### config.mk
export PLATFORM = ihp-sg13g2
export DESIGN_NAME = traffic_phase_scheduler
export DESIGN_NICKNAME = d
export VERILOG_FILES = /design/src/rtl/traffic_phase_scheduler.sv
export SDC_FILE = /design/constraint.sdc
export NUM_CORES = 1
export LEC_CHECK = 0
export BUFFER_PORTS_ARGS = -buffer_cell sg13g2_buf_2
export CAP_MARGIN = 20
export CORE_UTILIZATION = 40
export DETAILED_ROUTE_END_ITERATION = 6
export GPL_TIMING_DRIVEN = 1
export HOLD_SLACK_MARGIN = 0.08
export PLACE_DENSITY_LB_ADDON = 0.2
export SLEW_MARGIN = 15
export SYNTH_ARGS = -nofsm -noshare
export SYNTH_HDL_FRONTEND = slang
export SYNTH_SLANG_ARGS = --single-unit
### constraint.sdc
create_clock -name clk -period 3.3 [get_ports clk]
set_clock_uncertainty 0.1 [all_clocks]
set_input_delay 0.66 -clock clk [delete_from_list [all_inputs] [get_ports clk]]
set_output_delay 0.66 -clock clk [all_outputs]
set_load 0.02 [all_outputs]
### src/rtl/traffic_phase_scheduler.sv
// traffic_phase_scheduler
//   Round-robin four-lane signal sequencer: GREEN -> YELLOW -> ALL_RED -> next lane.
//   Green time grows with the served lane's vehicle count (saturated), and lanes
//   with no vehicles are skipped. All timing advances only on the tick strobe.
//
// Ports
//   clk          in   1  system clock, rising edge
//   rst          in   1  asynchronous, active-low reset
//   tick         in   1  one-cycle timebase strobe
//   count1..4    in   4  vehicle counts for lanes 0..3
//   green        out  4  one-hot green lamp (bit n = lane n)
//   yellow       out  4  one-hot yellow lamp
//   red          out  4  red lamp, always ~(green|yellow)
//   active_lane  out  2  lane currently (or last) served
//   remaining    out  8  ticks left in the current phase
//   phase_done   out  1  one-cycle pulse following every state change
//   ped_req      in   1  pedestrian request      (PED_REQ_EN only)
//   walk         out  1  pedestrian walk lamp    (PED_REQ_EN only)
//
// Build option
//   PED_REQ_EN : adds the pedestrian all-red walk phase after YELLOW.
module traffic_phase_scheduler #(
  parameter int MIN_GREEN     = 4,
  parameter int GREEN_PER_CAR = 2,
  parameter int MAX_GREEN     = 30,
  parameter int YELLOW_TIME   = 3,
  parameter int ALLRED_TIME   = 1,
  parameter int PED_TIME      = 8
) (
  input  logic       clk,
  input  logic       rst,
  input  logic       tick,
  input  logic [3:0] count1,
  input  logic [3:0] count2,
  input  logic [3:0] count3,
  input  logic [3:0] count4,
  output logic [3:0] green,
  output logic [3:0] yellow,
  output logic [3:0] red,
  output logic [1:0] active_lane,
  output logic [7:0] remaining,
`ifdef PED_REQ_EN
  output logic       phase_done,
  input  logic       ped_req,
  output logic       walk
`else
  output logic       phase_done
`endif
);

`ifdef PED_REQ_EN
  typedef enum logic [1:0] {S_GREEN, S_YELLOW, S_ALLRED, S_PED} state_t;
`else
  typedef enum logic [1:0] {S_GREEN, S_YELLOW, S_ALLRED} state_t;
`endif

  state_t     state;
  logic [3:0] cnt [4];
  logic [1:0] sel_lane;
  logic [3:0] sel_cnt;
  logic [1:0] cand;
  logic       found;
  logic       expire;

  assign cnt[0] = count1;
  assign cnt[1] = count2;
  assign cnt[2] = count3;
  assign cnt[3] = count4;

  // The current phase ends on a tick that finds one tick left.
  assign expire = tick && (remaining == 8'd1);

  function automatic logic [3:0] lane_onehot(input logic [1:0] lane);
    return 4'b0001 << lane;
  endfunction

  // Green time in 16 bits so a large count cannot wrap before the ceiling is applied.
  function automatic logic [7:0] green_dur(input logic [3:0] c);
    logic [15:0] d;
    d = 16'(MIN_GREEN) + 16'(c) * 16'(GREEN_PER_CAR);
    if (d > 16'(MAX_GREEN)) return 8'(MAX_GREEN);
    return d[7:0];
  endfunction

  // Scan the three following lanes first and the current lane last (k=4 wraps
  // back to active_lane); with no traffic anywhere fall back to the next lane.
  always_comb begin
    sel_lane = active_lane + 2'd1;
    sel_cnt  = 4'd0;
    found    = 1'b0;
    cand     = 2'd0;
    for (int k = 1; k <= 4; k++) begin
      cand = active_lane + 2'(k);
      if (!found && (cnt[cand] != 4'd0)) begin
        found    = 1'b1;
        sel_lane = cand;
        sel_cnt  = cnt[cand];
      end
    end
  end

`ifdef PED_REQ_EN
  logic ped_pend;
  logic ped_entry;

  assign ped_entry = expire && (state == S_YELLOW) && ped_pend;
`endif

  always_ff @(posedge clk or negedge rst) begin
    if (!rst) begin
      state       <= S_ALLRED;
      active_lane <= 2'd3;
      remaining   <= 8'(ALLRED_TIME);
      green       <= 4'h0;
      yellow      <= 4'h0;
      red         <= 4'hF;
      phase_done  <= 1'b0;
`ifdef PED_REQ_EN
      walk        <= 1'b0;
      ped_pend    <= 1'b0;
`endif
    end else begin
      phase_done <= expire;
`ifdef PED_REQ_EN
      // A request in the PED entry cycle re-arms the flag for the next visit.
      ped_pend <= ped_req | (ped_pend & ~ped_entry);
`endif
      if (tick && !expire) begin
        remaining <= remaining - 8'd1;
      end else if (expire) begin
        case (state)
          S_GREEN: begin
            state     <= S_YELLOW;
            remaining <= 8'(YELLOW_TIME);
            green     <= 4'h0;
            yellow    <= lane_onehot(active_lane);
            red       <= ~lane_onehot(active_lane);
          end
          S_YELLOW: begin
            yellow <= 4'h0;
            red    <= 4'hF;
`ifdef PED_REQ_EN
            if (ped_pend) begin
              state     <= S_PED;
              remaining <= 8'(PED_TIME);
              walk      <= 1'b1;
            end else begin
              state     <= S_ALLRED;
              remaining <= 8'(ALLRED_TIME);
            end
`else
            state     <= S_ALLRED;
            remaining <= 8'(ALLRED_TIME);
`endif
          end
          S_ALLRED: begin
            state       <= S_GREEN;
            active_lane <= sel_lane;
            remaining   <= green_dur(sel_cnt);
            green       <= lane_onehot(sel_lane);
            yellow      <= 4'h0;
            red         <= ~lane_onehot(sel_lane);
          end
`ifdef PED_REQ_EN
          S_PED: begin
            state     <= S_ALLRED;
            remaining <= 8'(ALLRED_TIME);
            walk      <= 1'b0;
          end
`endif
          default: begin
            state     <= S_ALLRED;
            remaining <= 8'(ALLRED_TIME);
            green     <= 4'h0;
            yellow    <= 4'h0;
            red       <= 4'hF;
          end
        endcase
      end
    end
  end

endmodule

==> Word-level counts from Yosys, hierarchy flattened <==
Cells that the tools add are included.
{ "totals": {"input_bits": 19, "out_inout_bits": 23, "register_bits": 25, "wordCells": 83} }
{ "op_classes": {"shift": 2, "n_bitwise": 8, "eq_ne": 3, "n_mux": 35, "addsub": 5, "reduce_logical": 18, "order_cmp": 5} }
{ "op_table": {"columns": ["op", "n"], "rows": [
  ["4-bit 2-to-1 mux", 13],
  ["4-bit binary-select mux with 2-bit select", 4],
  ["8-bit 2-to-1 mux", 4],
  ["4-bit one-hot mux with 2 select lines", 2],
  ["8-bit one-hot mux with 2 select lines", 1],
  ["4-bit nonzero test", 4],
  ["3-bit greater-or-equal comparator, second input constant", 4],
  ["2-bit NOT with 3-bit output", 4],
  ["8-bit by 1-bit == test with 1-bit output, second input constant", 1],
  ["4-bit NOT", 2],
  ["1-bit by 2-bit left shift with 4-bit output, first input constant", 2],
  ["8-bit by 1-bit subtractor with 8-bit output, second input constant", 1],
  ["1-bit 2-to-1 mux", 7],
  ["3-bit by 5-bit adder with 6-bit output, first input constant", 1],
  ["6-bit by 5-bit greater-than comparator with 1-bit output, second input constant", 1],
  ["2-bit 2-to-1 mux", 3],
  ["3-bit AND reduction", 2],
  ["1-bit logical AND", 5],
  ["2-bit adder, second input constant", 2],
  ["1-bit zero test", 4],
  ["2-bit one-hot mux with 2 select lines", 1],
  ["2-bit by 1-bit adder with 2-bit output, second input constant", 1],
  ["2-bit by 1-bit == test with 1-bit output, second input constant", 1],
  ["2-bit == test, second input constant", 1],
  ["4 further kinds", 5]
]} }

==> Logic depth before layout (Yosys ltp) <==
{ "logic_depth": {"word_depth": 26, "ltp_mapped": 9, "depth_no_buf": 6} }

==> Worst setup path before layout <==
OpenSTA, ideal clock, no wires.
{ "synth_path": {"path_type": "input port to flip-flop", "startpoint": "input port count2[1]", "endpoint": "register remaining[1]", "t_arrival_ns": 1.732, "n_path_buf": 0, "required_ns": 3.061, "path_slack_ns": 1.329, "setup_time_ns": 0.139, "cell_stages": 6, "path_cell_list": "mux4_1 -> nor4_2 -> nand2_2 -> o21ai_1 -> nand3_1 -> a221oi_1"} }
{ "synth_between": {"elab_chain_cells": 24, "word_cells_on_any_way": 39, "cone_classes": "add/sub (1); order compare (1); mux (27); reduce/logical (10)"} }
{ "synth_lines": {"columns": ["item", "line_no", "rtl"], "rows": [
  ["from (decl)", "34", "input logic [3:0] count2,"],
  ["4-bit binary-select mux with 2-bit select", "94, 97", null],
  ["4-bit 2-to-1 mux (implied by the code) (2 in series)", "94, 97", null],
  ["4-bit nonzero test", "94", "if (!found && (cnt[cand] != 4'd0)) begin"],
  ["1-bit 2-to-1 mux", "94", null],
  ["1-bit zero test", "94", null],
  ["1-bit logical AND", "94", null],
  ["1-bit 2-to-1 mux", "94", null],
  ["1-bit zero test", "94", null],
  ["(+7 left out)", null, null],
  ["1-bit 2-to-1 mux", "81", "if (d > 16'(MAX_GREEN)) return 8'(MAX_GREEN);"],
  ["1-bit 2-to-1 mux", "131", "case (state)"],
  ["1-bit 2-to-1 mux", "130", "end else if (expire) begin"],
  ["1-bit 2-to-1 mux", "128", "if (tick && !expire) begin"],
  ["8-bit 2-to-1 mux *", "82", "return d[7:0];"],
  ["8-bit one-hot mux with 2 select lines *", "131", null],
  ["8-bit 2-to-1 mux *", "130", null],
  ["8-bit 2-to-1 mux *", "128", null],
  ["to (signal assigned)", "129", "remaining <= remaining - 8'd1;"],
  ["to (signal assigned)", "134", "remaining <= 8'(YELLOW_TIME);"],
  ["to (signal assigned)", "153", "remaining <= 8'(ALLRED_TIME);"],
  ["to (decl)", "41", "output logic [7:0] remaining,"]
]} }
Mark *: on every way between the ends. The rest lies on a longest branch, timed or not. The select of a mux whose other input is x is not followed.
A chain may end at the register's enable or synchronous reset.

==> Worst setup path after layout <==
{ "layout_path": {"startpoint": "register active_lane[1]", "endpoint": "register green[2]"} }
{ "layout_between": {"elab_chain_cells": 18, "word_cells_on_any_way": 37, "cone_classes": "add/sub (3); shift (1); mux (19); bitwise (4); reduce/logical (10)"} }
{ "layout_lines": {"columns": ["item", "line_no", "rtl"], "rows": [
  ["from (decl)", "40", "output logic [1:0] active_lane,"],
  ["from (signal assigned)", "158", "active_lane <= sel_lane;"],
  ["2-bit by 1-bit adder with 2-bit output", "88, 93", null],
  ["2-bit NOT with 3-bit output (implied by the code)", "94", null],
  ["4-bit binary-select mux with 2-bit select", "94", null],
  ["4-bit 2-to-1 mux (implied by the code) (2 in series)", "94", null],
  ["4-bit nonzero test", "94", null],
  ["1-bit 2-to-1 mux", "94", null],
  ["1-bit zero test", "94", null],
  ["1-bit logical AND", "94", null],
  ["1-bit 2-to-1 mux", "94", null],
  ["1-bit zero test", "94", null],
  ["1-bit logical AND", "94", null],
  ["1-bit 2-to-1 mux", "94", null],
  ["1-bit zero test", "94", null],
  ["1-bit logical AND", "94", null],
  ["2-bit 2-to-1 mux *", "94", null],
  ["1-bit by 2-bit left shift with 4-bit output *", "74", "return 4'b0001 << lane;"],
  ["4-bit one-hot mux with 2 select lines *", "131", null],
  ["to (signal assigned)", "160", "green <= lane_onehot(sel_lane);"],
  ["to (decl)", "37", "output logic [3:0] green,"]
]} }
Marked as above.

==> impl_summary.log <==
[metrics] run status: finished, final reports clean
[metrics] Hold Vio Cnt, Final: 0
[metrics] average detailed-routed wire length per instance: 26.1 um
[metrics] setup total negative slack: 0 ns
[metrics] maximum fanout along the worst path: 8
[metrics] CP Launch Type: flop
[metrics] Final Max Slew Viols: 0
[metrics] Metal2 Wirelength: 3.88 mm
[metrics] initial cell density of the core: between 40% and 50%
[metrics] arrival time at the worst endpoint: 2.19 ns
[metrics] instance count of the mapped netlist: 218
[metrics] NumNets Final: 288
[metrics] largest family of logic cells by synthesized area: simple AND/OR/NAND/NOR gates
[metrics] CTS tree: built
[metrics] Worst Tran Pin Value: 0.445 ns
[metrics] final setup slack of the worst path: 1.09 ns
[metrics] worst vdd ir: 2.46 mV
[metrics] total congestion overflow: 0
[metrics] Max Freq: 452 MHz
[metrics] netlist area before placement: 3600 sq um
[metrics] die footprint: 16900 sq um
[metrics] switching power summed over all nets: 0.510 mW
[metrics] category of the critical setup timing path: reg2reg
[metrics] count of endpoints failing setup in the final report: 0
[metrics] warning count from the yosys run: 1
[metrics] detailed-route wire length: 7.04 mm
[metrics] number of search-and-repair iterations in the first detailed-routing pass: 4
[metrics] P&R area growth vs syn: 12.0%
[metrics] post-layout min period: 2.21 ns
[metrics] overall track demand over capacity in global routing: 6.00%
[metrics] LEAKAGE: roughly 300 nW
[metrics] Ports: 42
[metrics] critical path's slowest cell: sg13g2_nor4_2
[metrics] Pint: 0.935 mW
[metrics] die width: approximately 130 um
[metrics] syn nets: 237
[metrics] Iter 0 DRT Violations: 103
[metrics] post-synthesis mux area share: 17.4%
[metrics] combinational fraction of design power: 50.0%
[metrics] clk sinks: 25
[metrics] number of buffers on the longest clock path: 2
[metrics] root buffer cell: sg13g2_buf_4
[metrics] post-synthesis xor/xnor area fraction: approximately 2.4%
[metrics] CTS buffer count: 5
[metrics] DP Wirelength: 5.63 mm
[metrics] number of max-fanout violations in the final report: 0
[metrics] Die Y: 130 um
[metrics] worst rel slew slack: 82.2%
[metrics] worst hold slack: 0.207 ns
[metrics] share of final-layout standard cells stronger than drive strength 1: 19.6%
[metrics] cell repeated most along the worst path: sg13g2_a21o_1
[metrics] CTS hold repair buffers: 0
[metrics] max-capacitance violation count: 0
[metrics] switch share: 35.3%
[metrics] ordered list of cells on the worst path: buf_2 -> buf_8 -> mux4_1 -> nor4_2 -> nand3_1 -> a21o_1 -> a221oi_1 -> a21o_1
[metrics] final instance area: 4030 sq um
[metrics] CTS HTree Levels: 2
[metrics] post-DR vias/cell: around 6.7
[metrics] first-pass GRT wire length: 12.0 mm
[metrics] last weighted congestion value of the routability-driven placer: 0.503
[metrics] min-delay worst type: reg2reg
[metrics] number of tapcells: 0
[metrics] number of vias in the routed layout: around 1800
[metrics] Synth Area per Inst: 16.5 sq um
[metrics] pin count of the biggest net entering global routing: 9
[metrics] simple-gate portion of the synthesized area: 23.9%
[metrics] routed length on Metal3: 3.03 mm
[metrics] post-cts repair resize count: 0
[metrics] Bufs and invs on worst path: 2
[metrics] Compound-Gate Fraction of Synth Area: 16.5%
[metrics] clock-pin transition on the worst setup and hold timing paths: around 0.050 ns
[metrics] number of instances in the placed design: around 260
[metrics] Buffers on Ports: slightly above 40
[metrics] Placement Rows: 24
[metrics] final core utilization: 47.0%
[metrics] Clock Latency Late Sink: 0.19 ns
[metrics] cell family contributing the most delay on the critical path: simple AND/OR/NAND/NOR gates
[metrics] Core Area: 8580 sq um
[metrics] DRC: 0
[metrics] vias in the first global route: approximately 2000
[metrics] P per Cell Area: 358 nW/um^2
[metrics] share of power burned in the clock network: 8.9%
[metrics] Metal4 wire length: ~130 um
[metrics] final non-filler cell total: 270
[metrics] total power: about 1.4 mW
[metrics] number of storage elements in the synthesis netlist: 25
[metrics] unrepaired setup endpoints after global routing: false
[metrics] Synth cell types: 29
[metrics] Crit path largest cell delay: about 0.35 ns
[metrics] placement-stage worst setup slack: 1.05 ns
[metrics] sequential share of the synthesized area: between 30% and 40%
[metrics] Setup Buffers After CTS: 0
[metrics] initial antenna violation count: 0
[metrics] period utilisation layout: 67.1%
[metrics] startpoint of the worst-slack reg-to-reg timing path: active_lane[1]$_DFFE_PN1P_
[metrics] placed instance area: around 3900 sq um
[metrics] register share of total power: slightly above 40%
[metrics] kind of end point of the critical path: flop
[metrics] Antenna Cells: 0
[metrics] endpoint required time on the critical path: ~3.3 ns
[metrics] antenna viol nets, final: 0
[metrics] HP Start: remaining[7]$_DFFE_PN0P_
[metrics] critical path launch point: active_lane[1]$_DFFE_PN1P_
[flip-flops by register name, indices dropped and copies added, names as in the netlist]
| signal | count |
|---|---|
| phase_done | 1 |
| green | 4 |
| red | 4 |
| remaining | 8 |
| state | 2 |
| yellow | 4 |
| active_lane | 2 |
[worst paths after layout]
kind | endpoint | slack (ns) | cells after the start
max | green[2]$_DFFE_PN0P_ | 1.09 | 8
min | remaining[7]$_DFFE_PN0P_ | 0.21 | 1
max reg2reg | green[2]$_DFFE_PN0P_ | 1.09 | 8
min reg2reg | remaining[7]$_DFFE_PN0P_ | 0.21 | 1
max in group asynchronous | green[1]$_DFFE_PN0P_ | 2.21 | 2
min in group asynchronous | phase_done$_DFF_PN0_ | 0.59 | 1
[synth_stat cells, drive strengths merged]
| library cell | n | share of area (%) |
|---|---|---|
| xnor2 | 3 | 1.2 |
| a221oi | 4 | 1.6 |
| a22oi | 2 | 0.60 |
| mux4 | 16 | 17 |
| inv | 11 | 1.7 |
| a21oi | 23 | 5.8 |
| nand3 | 7 | 1.8 |
| o21ai | 21 | 5.3 |
| nor3 | 9 | 2.3 |
| or2 | 3 | 0.76 |
| nor4 | 10 | 4.2 |
| nor2b | 11 | 2.8 |
| xor2 | 3 | 1.2 |
| or4 | 4 | 1.6 |
| dfrbpq | 25 | 34 |
| nand2 | 12 | 2.5 |
| nor2 | 16 | 3.2 |
| nand2b | 8 | 2.0 |
| a21o | 9 | 3.2 |
| and4 | 2 | 0.81 |
| mux2 | 1 | 0.50 |
| buf | 11 | 4.1 |
| nand4 | 3 | 0.91 |
| and2 | 4 | 1.0 |
[routing by layer]
layer / share of wire [%] / up-vias / track usage [%]
Metal5: 0 / - / 0
Metal4: 1.8 / 0 / 0
Metal1: - / 952 / -
Metal3: 43 / 27 / 8.81
Metal2: 55 / 839 / 16.1
[area by class of cell]
class,count,area (sq um)
clock inverter,3,16.3
clock buffer,5,72.6
sequential,25,1220
multi-input combinational,171,2170
timing repair buffer,55,492
inverter,11,59.9
fill,532,4550
[logic make-up after synthesis]
logic type	Yosys count
and+or+nand+nor	89
AOI/OAI and AO/OA	59
DFF	25
buffers and inverters	22
muxes	17
xor gates and xnor gates	6
[power groups by stage]
stage                     clock (mW)  sequential [mW]  combinational [mW]
final                          0.128            0.595               0.722
after global routing           0.143            0.606               0.792
after CTS                      0.131            0.597               0.725
after detailed placement           0            0.603               0.723
after global placement             0            0.602               0.721
after floorplan                    0            0.608               0.556
[worst register-to-register path: stages (launching register included)]
cell and delay [ns]:
sg13g2_dfrbpq_1 0.29, sg13g2_buf_2 0.23, sg13g2_buf_8 0.14, sg13g2_mux4_1 0.27
sg13g2_nor4_2 0.35, sg13g2_nand3_1 0.26, sg13g2_a21o_1 0.17, sg13g2_a221oi_1 0.16
sg13g2_a21o_1 0.11
[cell usage in the layout (no fill, tap or decap)]
master / count
sg13g2_a21o_1: 9
sg13g2_a21oi_1: 23
sg13g2_a221oi_1: 4
sg13g2_a22oi_1: 2
sg13g2_and2_1: 4
sg13g2_and4_1: 2
sg13g2_buf_1: 12
sg13g2_buf_2: 42
sg13g2_buf_4: 5
sg13g2_buf_8: 1
sg13g2_dfrbpq_1: 25
sg13g2_inv_1: 14
sg13g2_mux2_1: 1
sg13g2_mux4_1: 16
sg13g2_nand2_1: 11
sg13g2_nand2_2: 1
sg13g2_nand2b_1: 8
sg13g2_nand3_1: 7
sg13g2_nand4_1: 3
sg13g2_nor2_1: 16
sg13g2_nor2b_1: 11
sg13g2_nor3_1: 9
sg13g2_nor4_1: 6
sg13g2_nor4_2: 4
sg13g2_o21ai_1: 21
sg13g2_or2_1: 3
sg13g2_or4_1: 4
sg13g2_xnor2_1: 3
sg13g2_xor2_1: 3
No activity file was read; power rests on OpenSTA's default activity.
